This design was run with a modified .lib file in place of the original IHP SG13G2 PDK's. Gate delays, capacitances and power were changed (see the excerpt below), so these are not the results of the original IHP SG13G2. The PDK's .lef, .gds and wire RC files are unchanged.

--- config.mk ---
export PLATFORM = ihp-sg13g2
export DESIGN_NAME = mat_slot_sched
export DESIGN_NICKNAME = d
export VERILOG_FILES = /design/src/rtl/mat_pkg.sv /design/src/rtl/mat_ring_idx.sv /design/src/rtl/mat_slot_sched.sv
export SDC_FILE = /design/constraint.sdc
export NUM_CORES = 1
export LEC_CHECK = 0
export BUFFER_PORTS_ARGS = -buffer_cell sg13g2_buf_1
export CAP_MARGIN = 20
export CORE_ASPECT_RATIO = 0.6
export CORE_MARGIN = 24
export CORE_UTILIZATION = 45
export CTS_CLUSTER_DIAMETER = 120
export CTS_CLUSTER_SIZE = 4
export DETAILED_ROUTE_END_ITERATION = 10
export GPL_ROUTABILITY_DRIVEN = 0
export HOLD_SLACK_MARGIN = 0.06
export LIB_FILES = /design/modified/sg13g2_stdcell_typ_1p20V_25C.lib
export MAX_ROUTING_LAYER = Metal4
export REMOVE_ABC_BUFFERS = 1
export SYNTH_ARGS = -nofsm -noshare
export SYNTH_HDL_FRONTEND = slang
export SYNTH_HIERARCHICAL = 1
export SYNTH_SLANG_ARGS = --single-unit
--- constraint.sdc ---
create_clock -name clk -period 3.2 [get_ports clk]
set_input_delay 0.96 -clock clk [delete_from_list [all_inputs] [get_ports clk]]
set_output_delay 0.96 -clock clk [all_outputs]
set_load 0.01 [all_outputs]
--- src/rtl/mat_pkg.sv ---
// Shared constants, encodings and dimension helpers for the matrix slot scheduler.
package mat_pkg;

   localparam int unsigned DIM_MAX       = 5;
   localparam int unsigned SLOTS_PER_DIM = 5;
   localparam int unsigned NUM_CLASS     = DIM_MAX * DIM_MAX;
   localparam int unsigned SLOT_W        = 7;
   localparam logic [2:0]  LIM_RST_DEF   = 3'd2;

   typedef enum logic [1:0] {
      OP_ALLOC = 2'b00,
      OP_QUERY = 2'b01,
      OP_COUNT = 2'b10,
      OP_ILL   = 2'b11
   } op_e;

   typedef enum logic [2:0] {
      ERR_OK   = 3'b000,
      ERR_OP   = 3'b010,
      ERR_CFG  = 3'b011,
      ERR_FULL = 3'b100,
      ERR_DIM  = 3'b101,
      ERR_IDX  = 3'b110
   } err_e;

   typedef enum logic [1:0] {
      ST_IDLE,
      ST_EXEC,
      ST_FLUSH
   } state_e;

   function automatic logic dim_ok(input logic [2:0] d);
      return (d != 3'd0) && (d <= 3'(DIM_MAX));
   endfunction

   // Only meaningful when both dimensions pass dim_ok.
   function automatic logic [4:0] class_of(input logic [2:0] m, input logic [2:0] n);
      return ({2'b00, m} - 5'd1) * 5'(DIM_MAX) + ({2'b00, n} - 5'd1);
   endfunction

   function automatic logic [2:0] clamp_lim(input logic [3:0] v);
      logic [2:0] r;
      if (v == 4'd0)
         r = 3'd1;
      else if (v > 4'(SLOTS_PER_DIM))
         r = 3'(SLOTS_PER_DIM);
      else
         r = v[2:0];
      return r;
   endfunction

endpackage

--- src/rtl/mat_ring_idx.sv ---
// Ring-buffer index arithmetic for one dimension class: k-th oldest slot,
// next write pointer and absent-index detection. Purely combinational.
module mat_ring_idx (
   input  logic [2:0] count,
   input  logic [2:0] wp,
   input  logic [2:0] lim,
   input  logic [2:0] k,
   output logic [2:0] idx,
   output logic [2:0] wp_nxt,
   output logic       absent
);

   logic [2:0] oldest;
   logic [3:0] lim4;
   logic [3:0] sum;
   logic [3:0] sum_wrap;
   logic [3:0] wp_sum;
   logic [3:0] wp_wrap;

   always_comb begin
      lim4   = {1'b0, lim};
      oldest = (count < lim) ? 3'd0 : wp;
      // Operands stay below 9, so one conditional subtract replaces a modulo.
      sum      = {1'b0, oldest} + {1'b0, k} - 4'd1;
      sum_wrap = sum - lim4;
      idx      = (sum >= lim4) ? sum_wrap[2:0] : sum[2:0];
      wp_sum   = {1'b0, wp} + 4'd1;
      wp_wrap  = wp_sum - lim4;
      wp_nxt   = (wp_sum >= lim4) ? wp_wrap[2:0] : wp_sum[2:0];
      absent   = (k == 3'd0) || (k > count);
   end

endmodule

--- src/rtl/mat_slot_sched.sv ---
// Per-dimension-class slot allocator: alloc with ring overwrite, k-th oldest
// lookup and count, one request at a time; bookkeeping flushed on new config.
module mat_slot_sched
   import mat_pkg::*;
#(
   parameter logic [2:0] LIM_RST = LIM_RST_DEF
) (
   input  logic       clk,
   input  logic       rst_n,
   input  logic [3:0] max_mat_num,
   input  logic       cfg_done,
   input  logic       req_valid,
   output logic       req_ready,
   input  logic [1:0] req_op,
   input  logic [2:0] req_m,
   input  logic [2:0] req_n,
   input  logic [2:0] req_k,
   output logic       rsp_valid,
   output logic [6:0] rsp_slot,
   output logic [2:0] rsp_count,
   output logic       rsp_evict,
   output logic [2:0] rsp_err
);

   state_e state_q, state_d;
   logic [2:0] lim_q, lim_d;
   logic       pend_q, pend_d;
   op_e        op_q, op_d;
   logic [2:0] m_q, m_d, n_q, n_d, k_q, k_d;
   logic [NUM_CLASS-1:0][2:0] cnt_q, cnt_d;
   logic [NUM_CLASS-1:0][2:0] wp_q, wp_d;
   logic       rsp_valid_q, rsp_valid_d;
   logic [6:0] rsp_slot_q, rsp_slot_d;
   logic [2:0] rsp_count_q, rsp_count_d;
   logic       rsp_evict_q, rsp_evict_d;
   logic [2:0] rsp_err_q, rsp_err_d;

   logic       dims_ok;
   logic [4:0] cls;
   logic [2:0] cur_cnt, cur_wp;
   logic [6:0] slot_base;
   logic [2:0] ring_idx, ring_wp_nxt;
   logic       ring_absent;

   always_comb begin
      dims_ok   = dim_ok(m_q) && dim_ok(n_q);
      cls       = dims_ok ? class_of(m_q, n_q) : 5'd0;
      cur_cnt   = cnt_q[cls];
      cur_wp    = wp_q[cls];
      slot_base = {2'b00, cls} * 7'(SLOTS_PER_DIM);
   end

   mat_ring_idx u_ring (
      .count  (cur_cnt),
      .wp     (cur_wp),
      .lim    (lim_q),
      .k      (k_q),
      .idx    (ring_idx),
      .wp_nxt (ring_wp_nxt),
      .absent (ring_absent)
   );

   always_comb begin
      state_d     = state_q;
      lim_d       = lim_q;
      pend_d      = pend_q;
      op_d        = op_q;
      m_d         = m_q;
      n_d         = n_q;
      k_d         = k_q;
      cnt_d       = cnt_q;
      wp_d        = wp_q;
      rsp_valid_d = 1'b0;
      rsp_slot_d  = rsp_slot_q;
      rsp_count_d = rsp_count_q;
      rsp_evict_d = rsp_evict_q;
      rsp_err_d   = rsp_err_q;
      req_ready   = 1'b0;

      unique case (state_q)
         ST_IDLE: begin
            req_ready = !(cfg_done || pend_q);
            if (cfg_done || pend_q) begin
               state_d = ST_FLUSH;
            end else if (req_valid) begin
               op_d    = op_e'(req_op);
               m_d     = req_m;
               n_d     = req_n;
               k_d     = req_k;
               state_d = ST_EXEC;
            end
         end

         ST_EXEC: begin
            state_d     = ST_IDLE;
            pend_d      = pend_q || cfg_done;
            rsp_valid_d = 1'b1;
            rsp_slot_d  = '0;
            rsp_count_d = '0;
            rsp_evict_d = 1'b0;
            rsp_err_d   = ERR_OK;
            if (op_q == OP_ILL) begin
               rsp_err_d = ERR_OP;
            end else if (!dims_ok) begin
               rsp_err_d = ERR_DIM;
            end else begin
               rsp_count_d = cur_cnt;
               unique case (op_q)
                  OP_ALLOC: begin
                     rsp_slot_d = slot_base + {4'b0000, cur_wp};
                     wp_d[cls]  = ring_wp_nxt;
                     if (cur_cnt < lim_q) begin
                        cnt_d[cls]  = cur_cnt + 3'd1;
                        rsp_count_d = cur_cnt + 3'd1;
                     end else begin
                        rsp_evict_d = 1'b1;
                     end
                  end
                  OP_QUERY: begin
                     if (ring_absent)
                        rsp_err_d = ERR_IDX;
                     else
                        rsp_slot_d = slot_base + {4'b0000, ring_idx};
                  end
                  default: ;
               endcase
            end
         end

         ST_FLUSH: begin
            state_d = ST_IDLE;
            cnt_d   = '0;
            wp_d    = '0;
            lim_d   = clamp_lim(max_mat_num);
            // A config landing during the flush still needs its own flush.
            pend_d  = cfg_done;
         end

         default: state_d = ST_IDLE;
      endcase
   end

   always_ff @(posedge clk or negedge rst_n) begin
      if (!rst_n) begin
         state_q     <= ST_IDLE;
         lim_q       <= LIM_RST;
         pend_q      <= 1'b0;
         op_q        <= OP_ALLOC;
         m_q         <= '0;
         n_q         <= '0;
         k_q         <= '0;
         cnt_q       <= '0;
         wp_q        <= '0;
         rsp_valid_q <= 1'b0;
         rsp_slot_q  <= '0;
         rsp_count_q <= '0;
         rsp_evict_q <= 1'b0;
         rsp_err_q   <= '0;
      end else begin
         state_q     <= state_d;
         lim_q       <= lim_d;
         pend_q      <= pend_d;
         op_q        <= op_d;
         m_q         <= m_d;
         n_q         <= n_d;
         k_q         <= k_d;
         cnt_q       <= cnt_d;
         wp_q        <= wp_d;
         rsp_valid_q <= rsp_valid_d;
         rsp_slot_q  <= rsp_slot_d;
         rsp_count_q <= rsp_count_d;
         rsp_evict_q <= rsp_evict_d;
         rsp_err_q   <= rsp_err_d;
      end
   end

   assign rsp_valid = rsp_valid_q;
   assign rsp_slot  = rsp_slot_q;
   assign rsp_count = rsp_count_q;
   assign rsp_evict = rsp_evict_q;
   assign rsp_err   = rsp_err_q;

endmodule

--- ihp-sg13g2_excerpts/config.mk ---
# From ihp-sg13g2/config.mk (excerpt)
# A value set with ?= is a default, which the design's own settings replace.
export DONT_USE_CELLS += \
sg13g2_lgcp_1 \
sg13g2_sighold \
sg13g2_slgcp_1 \
sg13g2_dfrbp_2
export IO_PLACER_V ?= Metal2
export IO_PLACER_H ?= Metal3
export MIN_ROUTING_LAYER    ?= Metal2
export MAX_ROUTING_LAYER    ?= Metal5
--- ihp-sg13g2_excerpts/tech.lef ---
# From ihp-sg13g2/lef/sg13g2_tech.lef (excerpt)
LAYER Metal2
  TYPE ROUTING ;
  DIRECTION VERTICAL ;
  PITCH 0.48 ;
  WIDTH 0.20 ;
END Metal2
LAYER Metal3
  TYPE ROUTING ;
  DIRECTION HORIZONTAL ;
  PITCH 0.42 ;
  WIDTH 0.20 ;
END Metal3
LAYER Metal4
  TYPE ROUTING ;
  DIRECTION VERTICAL ;
  PITCH 0.48 ;
  WIDTH 0.20 ;
END Metal4
LAYER Metal5
  TYPE ROUTING ;
  DIRECTION HORIZONTAL ;
  PITCH 0.42 ;
  WIDTH 0.20 ;
END Metal5
# From ihp-sg13g2/lef/sg13g2_stdcell.lef (excerpt)
SITE CoreSite
  CLASS CORE ;
  SIZE 0.48 BY 3.78 ;
END CoreSite
--- ihp-sg13g2_excerpts/setRC.tcl ---
# From ihp-sg13g2/setRC.tcl (excerpt)
# Resistance in kohm and capacitance in pF, per um of wire. Final timing uses extracted values instead.
set_layer_rc -layer Metal2 -resistance 2.53519E-03 -capacitance 1.69121E-04
set_layer_rc -layer Metal3 -resistance 1.54329E-03 -capacitance 1.82832E-04
set_layer_rc -layer Metal4 -resistance 6.31424E-04 -capacitance 1.66454E-04
set_layer_rc -layer Metal5 -resistance 6.84051E-04 -capacitance 8.57431E-05
set_wire_rc -signal -resistance 2.07259E-03 -capacitance 1.73072E-04
set_wire_rc -clock -resistance 2.48603E-03 -capacitance 1.44812E-04
--- ihp-sg13g2_excerpts/modified/cells.lib ---
/* modified .lib: these are not the original PDK's values */
/* Excerpt of the modified library that the flow read. It holds, for a selection of cell families,
   the type with the most instances after synthesis. It also covers part of the worst setup path
   after layout. Delay tables are given for some arcs of that path, cut to the rows and columns near
   its slews and loads. Of an arc's conditions, only those that set its delay on the path are kept.
   Further tables are examples, with their first few index points only. Other cells, attributes and
   tables are omitted. */
/* /design/modified/sg13g2_stdcell_typ_1p20V_25C.lib (modified) */
library (sg13g2_stdcell_typ_1p20V_25C) {
  delay_model : table_lookup;
  capacitive_load_unit (1,pf);
  leakage_power_unit : "1pW";
  time_unit : "1ns";
  voltage_unit : "1V";
  input_threshold_pct_fall : 50;
  input_threshold_pct_rise : 50;
  nom_voltage : 1.2;
  output_threshold_pct_fall : 50;
  output_threshold_pct_rise : 50;
  slew_lower_threshold_pct_fall : 20;
  slew_lower_threshold_pct_rise : 20;
  slew_upper_threshold_pct_fall : 80;
  slew_upper_threshold_pct_rise : 80;
  power_lut_template (POWER_7x7ds1) {
    variable_1 : input_transition_time;
    variable_2 : total_output_net_capacitance;
  }
  lu_table_template (TIMING_DELAY_7x7ds1) {
    variable_1 : input_net_transition;
    variable_2 : total_output_net_capacitance;
  }
  power_lut_template (passive_POWER_7x1ds1) {
    variable_1 : input_transition_time;
  }
  cell (sg13g2_a22oi_1) {
    area : 10.8486;
    cell_leakage_power : 265.232;
    pin (Y) {
      direction : "output";
      function : "!((A1*A2)+(B1*B2))";
      timing () {
        related_pin : "A1";
        timing_sense : negative_unate;
        timing_type : combinational;
        when : "(A2 * B1)";
        cell_rise (TIMING_DELAY_7x7ds1) {
          index_1 ("0.0186, 0.0966");
          index_2 ("0.001, 0.0234");
          values ( \
            "0.0475863, 0.163284", \
            "0.0721846, 0.192593" \
          );
        }
      }
    }
    pin (A1) {
      direction : "input";
      capacitance : 0.00297947;
    }
    pin (A2) {
      direction : "input";
      capacitance : 0.00297186;
    }
    pin (B1) {
      direction : "input";
      capacitance : 0.00291636;
    }
    pin (B2) {
      direction : "input";
      capacitance : 0.00289477;
    }
  }
  cell (sg13g2_and2_1) {
    area : 9.072;
    cell_leakage_power : 308.246;
    pin (X) {
      direction : "output";
      function : "(A*B)";
      internal_power () {
        related_pin : "B";
        rise_power (POWER_7x7ds1) {
          index_1 ("0.0186, 0.0966");
          index_2 ("0.001, 0.0234");
          values ( \
            "0.00945607, 0.0099431", \
            "0.00915774, 0.00959372" \
          );
        }
      }
    }
    pin (A) {
      direction : "input";
      capacitance : 0.00259341;
    }
    pin (B) {
      direction : "input";
      capacitance : 0.00258684;
    }
  }
  cell (sg13g2_and4_1) {
    area : 14.5152;
    pin (X) {
      direction : "output";
      function : "(A*B*C*D)";
      timing () {
        related_pin : "C";
        timing_sense : positive_unate;
        timing_type : combinational;
        cell_fall (TIMING_DELAY_7x7ds1) {
          index_1 ("0.0186, 0.0966");
          index_2 ("0.001, 0.0234");
          values ( \
            "0.0795558, 0.143443", \
            "0.121776, 0.186502" \
          );
        }
      }
    }
    pin (A) {
      direction : "input";
      capacitance : 0.00241717;
    }
    pin (B) {
      direction : "input";
      capacitance : 0.00254571;
    }
    pin (C) {
      direction : "input";
      capacitance : 0.00254101;
    }
    pin (D) {
      direction : "input";
      capacitance : 0.00254913;
    }
  }
  cell (sg13g2_buf_1) {
    area : 7.2576;
    pin (X) {
      direction : "output";
      function : "A";
      timing () {
        related_pin : "A";
        timing_sense : positive_unate;
        timing_type : combinational;
        cell_fall (TIMING_DELAY_7x7ds1) {
          index_1 ("0.0186, 0.0966, 0.174");
          index_2 ("0.001, 0.0234, 0.039");
          values ( \
            "0.0595491, 0.121917, 0.161335", \
            "0.0965939, 0.160614, 0.200106", \
            "0.119126, 0.184714, 0.22433" \
          );
        }
      }
    }
    pin (A) {
      direction : "input";
      capacitance : 0.00181071;
    }
  }
  cell (sg13g2_buf_2) {
    area : 9.072;
    cell_leakage_power : 203.33;
    pin (X) {
      direction : "output";
      function : "A";
    }
    pin (A) {
      direction : "input";
      capacitance : 0.00209541;
    }
  }
  cell (sg13g2_dfrbpq_1) {
    area : 48.9888;
    cell_leakage_power : 684.091;
    pin (Q) {
      direction : "output";
      function : "IQ";
    }
    pin (CLK) {
      direction : "input";
      capacitance : 0.00279738;
      internal_power () {
        rise_power (passive_POWER_7x1ds1) {
          index_1 ("0.0186, 0.0966");
          values ( \
            "0.0100526, 0.00970106" \
          );
        }
      }
    }
    pin (D) {
      direction : "input";
      capacitance : 0.00143382;
    }
    pin (RESET_B) {
      direction : "input";
      capacitance : 0.00513753;
    }
    ff (IQ,IQN) {
      clear : "RESET_B'";
      clocked_on : "CLK";
      next_state : "D";
    }
  }
  cell (sg13g2_dfrbpq_2) {
    area : 50.8032;
    pin (Q) {
      direction : "output";
      function : "IQ";
      timing () {
        related_pin : "CLK";
        timing_sense : non_unate;
        timing_type : rising_edge;
        cell_rise (TIMING_DELAY_7x7ds1) {
          index_1 ("0.0186, 0.0966, 0.174");
          index_2 ("0.001, 0.0468, 0.078");
          values ( \
            "0.117235, 0.167471, 0.197963", \
            "0.14352, 0.193749, 0.224218", \
            "0.1615, 0.211719, 0.242159" \
          );
        }
      }
    }
    pin (CLK) {
      direction : "input";
      capacitance : 0.00280685;
    }
    pin (D) {
      direction : "input";
      capacitance : 0.00143751;
    }
    pin (RESET_B) {
      direction : "input";
      capacitance : 0.00518203;
    }
    ff (IQ,IQN) {
      clear : "RESET_B'";
      clocked_on : "CLK";
      next_state : "D";
    }
  }
  cell (sg13g2_inv_1) {
    area : 5.4432;
    cell_leakage_power : 69.9336;
    pin (Y) {
      direction : "output";
      function : "!(A)";
      timing () {
        related_pin : "A";
        timing_sense : negative_unate;
        timing_type : combinational;
        cell_fall (TIMING_DELAY_7x7ds1) {
          index_1 ("0.0186, 0.0966");
          index_2 ("0.001, 0.0234");
          values ( \
            "0.0125268, 0.0454534", \
            "0.025001, 0.0742455" \
          );
        }
      }
    }
    pin (A) {
      direction : "input";
      capacitance : 0.00338359;
    }
  }
  cell (sg13g2_mux2_1) {
    area : 18.144;
    cell_leakage_power : 253.729;
    pin (X) {
      direction : "output";
      function : "(!S*A0)+(S*A1)";
      timing () {
        related_pin : "S";
        timing_sense : positive_unate;
        timing_type : combinational;
        when : "(!A0 * A1)";
        cell_fall (TIMING_DELAY_7x7ds1) {
          index_1 ("0.0186, 0.0966, 0.174");
          index_2 ("0.001, 0.0234");
          values ( \
            "0.094161, 0.15147", \
            "0.120686, 0.178193", \
            "0.139799, 0.198476" \
          );
        }
      }
    }
    pin (A0) {
      direction : "input";
      capacitance : 0.00314202;
    }
    pin (A1) {
      direction : "input";
      capacitance : 0.00325961;
    }
    pin (S) {
      direction : "input";
      capacitance : 0.00570685;
    }
  }
  cell (sg13g2_nand2_1) {
    area : 7.2576;
    cell_leakage_power : 182.803;
    pin (Y) {
      direction : "output";
      function : "!(A*B)";
    }
    pin (A) {
      direction : "input";
      capacitance : 0.00300137;
    }
    pin (B) {
      direction : "input";
      capacitance : 0.00309724;
    }
  }
  cell (sg13g2_nand4_1) {
    area : 10.8864;
    pin (Y) {
      direction : "output";
      function : "!(A*B*C*D)";
      timing () {
        related_pin : "A";
        timing_sense : negative_unate;
        timing_type : combinational;
        cell_fall (TIMING_DELAY_7x7ds1) {
          index_1 ("0.174, 0.3294, 0.6408");
          index_2 ("0.001, 0.0234");
          values ( \
            "0.0823794, 0.245223", \
            "0.103733, 0.293887", \
            "0.135017, 0.371276" \
          );
        }
      }
    }
    pin (A) {
      direction : "input";
      capacitance : 0.00298587;
    }
    pin (B) {
      direction : "input";
      capacitance : 0.00313075;
    }
    pin (C) {
      direction : "input";
      capacitance : 0.00315023;
    }
    pin (D) {
      direction : "input";
      capacitance : 0.00311931;
    }
  }
  cell (sg13g2_nor2_1) {
    area : 7.2576;
    cell_leakage_power : 112.776;
    pin (Y) {
      direction : "output";
      function : "!(A+B)";
    }
    pin (A) {
      direction : "input";
      capacitance : 0.00285824;
    }
    pin (B) {
      direction : "input";
      capacitance : 0.00274392;
    }
  }
  cell (sg13g2_nor2b_1) {
    area : 9.072;
    pin (Y) {
      direction : "output";
      function : "!(A+!B_N)";
      timing () {
        related_pin : "A";
        timing_sense : negative_unate;
        timing_type : combinational;
        cell_fall (TIMING_DELAY_7x7ds1) {
          index_1 ("0.0186, 0.0966");
          index_2 ("0.001, 0.0234");
          values ( \
            "0.0174919, 0.05897", \
            "0.0344634, 0.0958304" \
          );
        }
      }
    }
    pin (A) {
      direction : "input";
      capacitance : 0.00274807;
    }
    pin (B_N) {
      direction : "input";
      capacitance : 0.00212997;
    }
  }
  cell (sg13g2_o21ai_1) {
    area : 9.072;
    cell_leakage_power : 164.632;
    pin (Y) {
      direction : "output";
      function : "!((A1+A2)*B1)";
      timing () {
        related_pin : "A2";
        timing_sense : negative_unate;
        timing_type : combinational;
        cell_rise (TIMING_DELAY_7x7ds1) {
          index_1 ("0.0186, 0.0966, 0.174");
          index_2 ("0.001, 0.0234");
          values ( \
            "0.0655019, 0.242328", \
            "0.0984451, 0.282231", \
            "0.121567, 0.32121" \
          );
        }
      }
      internal_power () {
        related_pin : "B1";
        rise_power (POWER_7x7ds1) {
          index_1 ("0.0186, 0.0966, 0.174");
          index_2 ("0.001, 0.0234");
          values ( \
            "0.00184697, 0.00240706", \
            "0.00167971, 0.00214965", \
            "0.00184142, 0.00199189" \
          );
        }
      }
    }
    pin (A1) {
      direction : "input";
      capacitance : 0.00357384;
    }
    pin (A2) {
      direction : "input";
      capacitance : 0.00354104;
    }
    pin (B1) {
      direction : "input";
      capacitance : 0.00340221;
    }
  }
  cell (sg13g2_or2_1) {
    area : 9.072;
    cell_leakage_power : 140.172;
    pin (X) {
      direction : "output";
      function : "(A+B)";
    }
    pin (A) {
      direction : "input";
      capacitance : 0.00269094;
    }
    pin (B) {
      direction : "input";
      capacitance : 0.00250386;
    }
  }
  cell (sg13g2_or4_1) {
    area : 14.5152;
    pin (X) {
      direction : "output";
      function : "(A+B+C+D)";
      timing () {
        related_pin : "D";
        timing_sense : positive_unate;
        timing_type : combinational;
        cell_fall (TIMING_DELAY_7x7ds1) {
          index_1 ("0.0186, 0.0966");
          index_2 ("0.001, 0.0234");
          values ( \
            "0.15901, 0.257006", \
            "0.188231, 0.286627" \
          );
        }
      }
    }
    pin (A) {
      direction : "input";
      capacitance : 0.00282076;
    }
    pin (B) {
      direction : "input";
      capacitance : 0.00272189;
    }
    pin (C) {
      direction : "input";
      capacitance : 0.00268619;
    }
    pin (D) {
      direction : "input";
      capacitance : 0.0025967;
    }
  }
  cell (sg13g2_xnor2_1) {
    area : 14.5152;
    cell_leakage_power : 334.999;
    pin (Y) {
      direction : "output";
      function : "!(A^B)";
      timing () {
        related_pin : "A";
        timing_sense : non_unate;
        timing_type : combinational;
        cell_rise (TIMING_DELAY_7x7ds1) {
          index_1 ("0.0186, 0.0966");
          index_2 ("0.001, 0.0234");
          values ( \
            "0.0614676, 0.210649", \
            "0.0925897, 0.246999" \
          );
        }
      }
    }
    pin (A) {
      direction : "input";
      capacitance : 0.00517205;
    }
    pin (B) {
      direction : "input";
      capacitance : 0.00468125;
    }
  }
}
The following results are with the modified .lib, not the original.
After elaboration in Yosys (flattened, before gate mapping)
Index checks and enable logic that the tools add are counted.
Storage, ports and cells
  flip-flop bits (word level): 182
  input port bits: 19
  output and inout port bits: 16
  word-level logic and storage cells: 156
Cells by class
  $add $sub $neg: 11
  multiply operators: 2
  $lt $le $gt $ge: 9
  eq/ne operators: 9
  multiplexer cells: 45
  bitwise gates (word level): 1
  reductions and logical operators: 17
Operators with widths (count)
  $mux W75: 7
  $pmux W75 S2: 2
  $bwmux W75: 2
  $mux W3: 16
  $bmux W3 S5: 2
  $mux W7: 3
  $demux W3 S5: 1
  $add A7 B3 Y7: 2
  $pmux W7 S2: 1
  $ge A4 B3 Y1: 2
  $ne A2 B2 Y1 const B: 4
  $sub A3 B1 Y4 const B: 2
  $mul A5 B3 Y7 const B: 1
  $le A3 B3 Y1 const B: 2
  $lt A5 B6 Y1 const B: 1
  $mux W1: 6
  $mux W2: 3
  $reduce_bool A3 Y1: 2
  $sub A3 B3 Y3: 2
  $add A5 B5 Y5: 1
  $ge A5 B1 Y1 const B: 1
  $mul A5 B3 Y5 const B: 1
  $mux W5: 1
  $reduce_and A5 Y1: 1
  21 further kinds: 28

Depth between registers and ports, before layout
  word-level depth: 17
  gate-level depth with buffers: 31
  gate-level depth less buffers: 24

By module
Netlist, hierarchy kept.
Modules (own cells, without submodules)
  mat_slot_sched: instances 1, cells each 1364, area each 20210.9 sq um, seq. area each 8916.0 sq um
  mat_ring_idx: instances 1, cells each 142, area each 1427.8 sq um, seq. area each 0.0 sq um

Worst setup path before layout
OpenSTA, ideal clock, no wires.
  path type: register to register
  start: register m_q[0]
  end: register rsp_slot_q[5], in the netlist rsp_slot[5]
  setup time: 0.087 ns
  arrival time: 3.335 ns
  required time: 3.113 ns
  slack: -0.222 ns
  stages on the path, launching flop included: 31
  path buffers: 6
  cell sequence: dfrbpq_1 buf_4 and2_1 buf_4 mux2_1 o21ai_1 buf_2 and2_1 buf_2 mux2_1 nand2_1 and4_1 buf_2 inv_1 or2_1 o21ai_1 o21ai_1 a22oi_1 and2_2 mux2_1 a221oi_1 nand3b_1 buf_1 a22oi_1 o21ai_1 o21ai_1 nand2_1 and4_1 or4_1 a22oi_1 o21ai_1
On the way
  word-level cells in the longest chain between the ends: 17
Ends and longest elaborated chain
  start: declaration: line mat_slot_sched.sv:29  | logic [2:0] m_q, m_d, n_q, n_d, k_q, k_d;
  start signal: assignment: line mat_slot_sched.sv:164  | m_q <= m_d;
  $sub A3 B1 Y4, or another cell as far along: line mat_pkg.sv:38  | return ({2'b00, m} - 5'd1) * 5'(DIM_MAX) + ({2'b00, n} - 5'd1);
  $mul A5 B3 Y5 or $logic_and A1 B1 Y1 (tied branches): line mat_pkg.sv:38, mat_pkg.sv:33
  $add A5 B5 Y5 or $logic_and A1 B1 Y1 (tied branches): line mat_pkg.sv:38, mat_slot_sched.sv:46
  $mux W5 (*): line mat_slot_sched.sv:47  | cls = dims_ok ? class_of(m_q, n_q) : 5'd0;
  $bmux W3 S5 (*): line mat_slot_sched.sv:48  | cur_cnt = cnt_q[cls];
  $mux W3 (not written as such) (*): line mat_slot_sched.sv:48
  net cur_cnt[0]: line mat_slot_sched.sv:40  | logic [2:0] cur_cnt, cur_wp;
  $lt A3 B3 Y1 (*): line mat_ring_idx.sv:22  | oldest = (count < lim) ? 3'd0 : wp;
  (+3 left out)
  $ge A4 B3 Y1 or $sub A3 B3 Y3 (tied branches): line mat_ring_idx.sv:26, mat_ring_idx.sv:25
  $mux W3 (*): line mat_ring_idx.sv:26  | idx = (sum >= lim4) ? sum_wrap[2:0] : sum[2:0];
  net ring_idx[0]: line mat_slot_sched.sv:42  | logic [2:0] ring_idx, ring_wp_nxt;
  $add A7 B3 Y7 (*): line mat_slot_sched.sv:123  | rsp_slot_d = slot_base + {4'b0000, ring_idx};
  $mux W7 (*): line mat_slot_sched.sv:120  | if (ring_absent)
  $pmux W7 S2 (*): line mat_slot_sched.sv:108  | unique case (op_q)
  $mux W7 (*): line mat_slot_sched.sv:104  | end else if (!dims_ok) begin
  $mux W7 (*): line mat_slot_sched.sv:102  | if (op_q == OP_ILL) begin
  end signal: assignment: line mat_slot_sched.sv:170  | rsp_slot_q <= rsp_slot_d;
  end: declaration: line mat_slot_sched.sv:33  | logic [6:0] rsp_slot_q, rsp_slot_d;
The timed path passes the listed nets; every way through them passes the cells marked *. The select of a mux whose other input is x is not followed.
A chain may end at the register's enable or synchronous reset.

Worst setup path in the final report
  start: register n_q[1]
  end: register rsp_slot_q[5], in the netlist rsp_slot[5]
On the way
  word-level cells in the longest chain between the ends: 17
Ends and longest elaborated chain
  start: declaration: line mat_slot_sched.sv:29
  start signal: assignment: line mat_slot_sched.sv:165  | n_q <= n_d;
  branches (longest 3 deep; another with $add A5 B5 Y5)
  $mux W5 (*): line mat_slot_sched.sv:47
  $bmux W3 S5: line mat_slot_sched.sv:48
  $mux W3 (not written as such): line mat_slot_sched.sv:48
  $lt A3 B3 Y1: line mat_ring_idx.sv:22
  $mux W3 (*): line mat_ring_idx.sv:22
  $add A3 B3 Y4 (*): line mat_ring_idx.sv:24  | sum = {1'b0, oldest} + {1'b0, k} - 4'd1;
  $sub A4 B1 Y4 (*): line mat_ring_idx.sv:24
  $ge A4 B3 Y1 or $sub A3 B3 Y3 (tied branches): line mat_ring_idx.sv:26, mat_ring_idx.sv:25
  $mux W3 (*): line mat_ring_idx.sv:26
  net ring_idx[0]: line mat_slot_sched.sv:42
  $add A7 B3 Y7 (*): line mat_slot_sched.sv:123
  $mux W7 (*): line mat_slot_sched.sv:120
  $pmux W7 S2 (*): line mat_slot_sched.sv:108
  $mux W7 (*): line mat_slot_sched.sv:104
  $mux W7 (*): line mat_slot_sched.sv:102
Mark *: on every way through the listed nets, which the timed path passes. The select of a mux whose other input is x is not followed.

Cells and area after synthesis, for the excerpt's cell types
Instances and area
  o21ai_1: count 262, total area 2376.9 sq um
  dfrbpq_1: count 182, total area 8916.0 sq um
  and2_1: count 159, total area 1442.4 sq um
  nand2_1: count 137, total area 994.3 sq um
  nor2_1: count 99, total area 718.5 sq um
  a22oi_1: count 91, total area 987.2 sq um
  buf_2: count 57, total area 517.1 sq um
  buf_1: count 54, total area 391.9 sq um
  inv_1: count 42, total area 228.6 sq um
  nor2b_1: count 24, total area 217.7 sq um
  mux2_1: count 22, total area 399.2 sq um
  xnor2_1: count 18, total area 261.3 sq um
  nand4_1: count 16, total area 174.2 sq um
  or2_1: count 14, total area 127.0 sq um
  and4_1: count 7, total area 101.6 sq um
  or4_1: count 1, total area 14.5 sq um
  other types (22): count 321, total area 3770.3 sq um
  all cells: count 1506, total area 21638.7 sq um

Cell delays on the worst setup path of the routed design
Loads are pin plus wire capacitance. Wire resistance can move a delay away from a plain table lookup.
Launch
  path type: register to register
  clock arrival at the launching flip-flop: 0.3216 ns
Arcs
  dfrbpq_2: arc CLK to Q, edges rise to rise, wire delay to the input 0.0000 ns, slew at the input 0.0244 ns, output load 0.0294 pF, cell delay 0.1500 ns, arrival at the output 0.4717 ns
  buf_8: arc A to X, edges rise to rise, wire delay to the input 0.0004 ns, slew at the input 0.0495 ns, output load 0.0248 pF, cell delay 0.0906 ns, arrival at the output 0.5627 ns
  buf_8: arc A to X, edges rise to rise, wire delay to the input 0.0002 ns, slew at the input 0.0301 ns, output load 0.0409 pF, cell delay 0.0869 ns, arrival at the output 0.6498 ns
  buf_8: arc A to X, edges rise to rise, wire delay to the input 0.0005 ns, slew at the input 0.0372 ns, output load 0.0262 pF, cell delay 0.0844 ns, arrival at the output 0.7347 ns
  inv_1: arc A to Y, edges rise to fall, wire delay to the input 0.0004 ns, slew at the input 0.0302 ns, output load 0.0171 pF, cell delay 0.0396 ns, arrival at the output 0.7747 ns
  buf_1: arc A to X, edges fall to fall, wire delay to the input 0.0002 ns, slew at the input 0.0374 ns, output load 0.0069 pF, cell delay 0.0848 ns, arrival at the output 0.8597 ns
  a22oi_1: arc B2 to Y, edges fall to rise, wire delay to the input 0.0001 ns, slew at the input 0.0349 ns, output load 0.0085 pF, cell delay 0.0875 ns, arrival at the output 0.9473 ns
  nor2b_1: arc A to Y, edges rise to fall, wire delay to the input 0.0001 ns, slew at the input 0.0945 ns, output load 0.0107 pF, cell delay 0.0602 ns, arrival at the output 1.0076 ns
  buf_2: arc A to X, edges fall to fall, wire delay to the input 0.0001 ns, slew at the input 0.0424 ns, output load 0.0105 pF, cell delay 0.0959 ns, arrival at the output 1.1037 ns
  buf_1: arc A to X, edges fall to fall, wire delay to the input 0.0000 ns, slew at the input 0.0329 ns, output load 0.0042 pF, cell delay 0.0753 ns, arrival at the output 1.1790 ns
  o21ai_1: arc A1 to Y, edges fall to rise, wire delay to the input 0.0000 ns, slew at the input 0.0264 ns, output load 0.0283 pF, cell delay 0.2918 ns, arrival at the output 1.4709 ns
  nand4_1: arc A to Y, edges rise to fall, wire delay to the input 0.0010 ns, slew at the input 0.3389 ns, output load 0.0110 pF, cell delay 0.1900 ns, arrival at the output 1.6619 ns
  (+9 left out)
  mux2_1: arc S to X, edges fall to fall, wire delay to the input 0.0003 ns, slew at the input 0.0454 ns, output load 0.0121 pF, cell delay 0.1317 ns, arrival at the output 2.8246 ns
  a221oi_1: arc B2 to Y, edges fall to rise, wire delay to the input 0.0001 ns, slew at the input 0.0525 ns, output load 0.0049 pF, cell delay 0.1359 ns, arrival at the output 2.9606 ns
  nand3b_1: arc C to Y, edges rise to fall, wire delay to the input 0.0000 ns, slew at the input 0.1133 ns, output load 0.0163 pF, cell delay 0.1511 ns, arrival at the output 3.1117 ns
  buf_1: arc A to X, edges fall to fall, wire delay to the input 0.0003 ns, slew at the input 0.1285 ns, output load 0.0064 pF, cell delay 0.1216 ns, arrival at the output 3.2336 ns
  nand4_1: arc A to Y, edges fall to rise, wire delay to the input 0.0001 ns, slew at the input 0.0367 ns, output load 0.0049 pF, cell delay 0.0364 ns, arrival at the output 3.2700 ns
  o21ai_1: arc B1 to Y, edges rise to fall, wire delay to the input 0.0000 ns, slew at the input 0.0425 ns, output load 0.0170 pF, cell delay 0.1217 ns, arrival at the output 3.3917 ns
  o21ai_1: arc A2 to Y, edges fall to rise, wire delay to the input 0.0003 ns, slew at the input 0.1320 ns, output load 0.0080 pF, cell delay 0.1687 ns, arrival at the output 3.5607 ns
  nand2_2: arc B to Y, edges rise to fall, wire delay to the input 0.0001 ns, slew at the input 0.1551 ns, output load 0.0124 pF, cell delay 0.0801 ns, arrival at the output 3.6409 ns
  and4_1: arc C to X, edges fall to fall, wire delay to the input 0.0002 ns, slew at the input 0.0495 ns, output load 0.0044 pF, cell delay 0.1060 ns, arrival at the output 3.7470 ns
  or4_1: arc D to X, edges fall to fall, wire delay to the input 0.0000 ns, slew at the input 0.0333 ns, output load 0.0055 pF, cell delay 0.1840 ns, arrival at the output 3.9311 ns
  a22oi_1: arc A1 to Y, edges fall to rise, wire delay to the input 0.0001 ns, slew at the input 0.0553 ns, output load 0.0055 pF, cell delay 0.0830 ns, arrival at the output 4.0142 ns
  o21ai_1: arc B1 to Y, edges rise to fall, wire delay to the input 0.0001 ns, slew at the input 0.0807 ns, output load 0.0056 pF, cell delay 0.0783 ns, arrival at the output 4.0926 ns
At the end point
  arrival time: 4.0926 ns
  required time: 3.4260 ns
  slack: -0.6667 ns

The following results are with the modified .lib, not the original.
==> qor.yml <==
status:
  status: "finished with violations"
  violations: "max-fanout violations, negative setup slack"
critical_path:
  required_ps: 3430
  crit_family: "compound AO/OA/AOI/OAI gates"
  reg2reg_setup_slack_ps: -670
  slowest_stage: "o21ai_1"
  r2r_end: "rsp_slot[5]$_DFFE_PN0P_"
  cp-start-kind: "register"
  worst-path-buf-inv: 10
  cp_max_fo: 7
  arrival_ps: 4090
  critPathKind: "reg -> reg"
  reg2reg_depth: 32
  end_kind: "register"
  rr_startpoint: "n_q[1]$_DFFE_PN0P_"
  cp_common_cell: "o21ai_1"
  cpPeakStageDelay_ps: 290
power_and_ir_drop:
  total_power_w: 0.00949
  p_int_w: 0.00633
  p_comb_frac: 0.392
  vdd.ir_drop.worst_mv: 8.02
  p_clk_frac: 0.279
  p_leak_nw: 2030
  p_sw_w: 0.00315
  seqPwrFrac: 0.329
  p_per_area_mw_per_mm2: 351
  switching_share: 0.332
die:
  die_h_um: 218
  core_area_mm2: 0.0470
  start_util: 0.460
  n_tap_cell: 0
  ioPinCount: 35
  rows: 44
  dieArea_mm2: 0.0721
  die_w_um: 331
layout:
  stdcell_area_mm2: 0.0270
  seqCellArea_mm2: 0.00892
  area_growth_pct: 24.8
  insertedDiodeCount: 0
  final_nets: 1926
  drive_gt1_frac: 0.119
  fillCellCount: 2537
  multi_input_area_mm2: 0.0109
  final_core_utilization: 0.574
clock_network:
  clock_latency_ps: 320
  cts_root_buffer: "buf_16"
  hold_buffers: 0
  cts_buffer_depth: 3
  cts.sinks: 182
  cts_buffers: 49
  tritoncts: "done"
  path_clk_slew_ps: 30
  h-tree-depth: 5
placed_design:
  dp_hpwl_um: 47500
  placed_area_mm2: 0.0232
  port-buffer-count: 34
sta:
  worst_pin_slew_ps: 528
  rsz0062_at_grt: "true"
  fin_skew_ps: 9.78
  drv_fanout: 1
  setup_violations: 7
  fin_ws_ps: -667
  layout_min_cycle_time_ps: 3870
  hold_viol: 0
  fmax_mhz: 259
  slew_headroom: 0.789
  drv_slew: 0
  fin_crit_sh: 1.21
synthesis:
  synth.most_common_cell: "o21ai_1"
  synth_top_cell_by_area: "dfrbpq_1"
  syn_area_per_cell_um2: 14.4
  synthesis.area_mm2: 0.0216
  ys_top_cells_by_count: "o21ai_1 (262), dfrbpq_1 (182), and2_1 (159)"
  ys_seq_elements: 182
  netlist.area_leader.share: 0.412
  synthFlopType: "dfrbpq_1"
  syn-instance-count: 1506
  synthDistinctLibCells: 38
  ys_top_cells_by_area: "dfrbpq_1 (41%), o21ai_1 (11%), and2_1 (6.7%)"
  ys_warn_count: 4
  seq_area_frac_synth: 0.412
hold_path:
  hold_class: "reg -> reg"
  min_path_cells: 1
  hold_end: "state_q[1]$_DFFE_PN0P_"
  hold_start: "state_q[1]$_DFFE_PN0P_"
global_routing:
  grt-ovfl-total: 0
  track_usage: 0.150
  grt_antenna_before_repair: 0
  grt_pass1_vias: 12689
  grt_pass1_wl_um: 90600
  grtUsagemetal2: 0.212
  grt_use_metal3: 0.219
  top_usage_layer: "Metal3"
  grt_start_max_net_pins: 17
  grtUsagemetal4: 0.00123
drt:
  metal3_length_um: 33400
  via_per_inst: 6.74
  wl_per_cell_um: 32.3
  wl_metal4_um: 2920
  drt_pass1_iterations: 5
  vias: 12904
  drt-total-wl_um: 61900
  drc: 0
  postRouteAntennaNets: 0
  drt-metal2-wl_um: 25500
  drt_iter0_markers: 938
flow_run:
  max_cap_viol_count: 0
## placed cells by master (no fill, tap or decap), types with 47 or more instances in the layout
| cell | instances |
|---|---|
| buf_1 | 382 |
| o21ai_1 | 262 |
| dfrbpq_1 | 179 |
| and2_1 | 157 |
| nand2_1 | 132 |
| nor2_1 | 97 |
| a22oi_1 | 91 |
| a21oi_1 | 70 |
| buf_2 | 67 |
| buf_16 | 51 |
| nand3_1 | 47 |
## registers in the layout, summed over array words and instances (netlist names)
name,count
m_q,3
pend_q,1
wp_q,75
op_q,2
k_q,3
rsp_evict,1
rsp_err,3
rsp_valid,1
n_q,3
cnt_q,75
state_q,2
rsp_count,3
lim_q,3
rsp_slot,7
## layout make-up
cell class                 count  share of cell area
inverter                      43             0.00887
multi-input combinational   1127               0.404
clock buffer                  59              0.0877
timing repair buffer         504               0.169
sequential                   182               0.330
## timing repair
| action | CTS | global route |
|---|---|---|
| gates resized for setup | 85 | 90 |
| setup buffers | 44 | 44 |
| setup endpoints to repair | 26 | 133 |
| pin swaps | 29 | 79 |
## power by group through the flow
stage | sequential (W) | combinational (W) | clock, W
after floorplan | 0.00320 | 0.00158 | 0
after global placement | 0.00312 | 0.00302 | 0
after detailed placement | 0.00313 | 0.00307 | 0
after CTS | 0.00311 | 0.00321 | 0.00264
after global routing | 0.00313 | 0.00393 | 0.00274
final | 0.00312 | 0.00372 | 0.00265
## routing by layer
layer / up-vias / part of all wire
Metal1: 6181 / -
Metal2: 6147 / 0.41
Metal3: 576 / 0.54
Metal4: 0 / 0.047
Metal5: - / 0
## kinds of logic after synthesis
logic type | Yosys count | synth area share
xor+xnor | 24 | 0.0161
compound gates | 476 | 0.218
simple gates | 605 | 0.246
buf+inv | 197 | 0.0895
flops | 182 | 0.412
mux | 22 | 0.0184
## worst reg2reg max path: cells and delay by family, from the launching register on
| kind | cells | stage delay [ps] |
|---|---|---|
| AND/OR/NAND/NOR | 10 | 1140 |
| multiplexers | 1 | 130 |
| buffers and inverters | 10 | 950 |
| AO/OA/AOI/OAI | 11 | 1420 |
| flip-flops | 1 | 150 |
## per-stage QoR
stage	cells	hold WS, ps	setup WS (ps)	setup TNS [ps]
floorplan	1352	184	-607	-1870
global placement	1786	195	-613	-3200
detailed placement	1786	205	-653	-3120
CTS	1888	210	-564	-9230
global route	1915	226	-776	-3940
finish	1915	208	-667	-3140
## how the worst max path moves through the flow
stage | depth (start not counted) | to | slack (ps) | startpoint
finish | 32 | rsp_slot[5]$_DFFE_PN0P_ | -670 | n_q[1]$_DFFE_PN0P_
global route | 39 | rsp_slot[4]$_DFFE_PN0P_ | -780 | n_q[1]$_DFFE_PN0P_
CTS | 30 | rsp_slot[5]$_DFFE_PN0P_ | -560 | n_q[2]$_DFFE_PN0P_
detailed placement | 27 | rsp_slot[5]$_DFFE_PN0P_ | -650 | n_q[0]$_DFFE_PN0P_
global placement | 27 | rsp_slot[5]$_DFFE_PN0P_ | -610 | n_q[0]$_DFFE_PN0P_
floorplan | 24 | rsp_slot[5]$_DFFE_PN0P_ | -610 | m_q[0]$_DFFE_PN0P_
No activity file was read; power rests on OpenSTA's default activity.
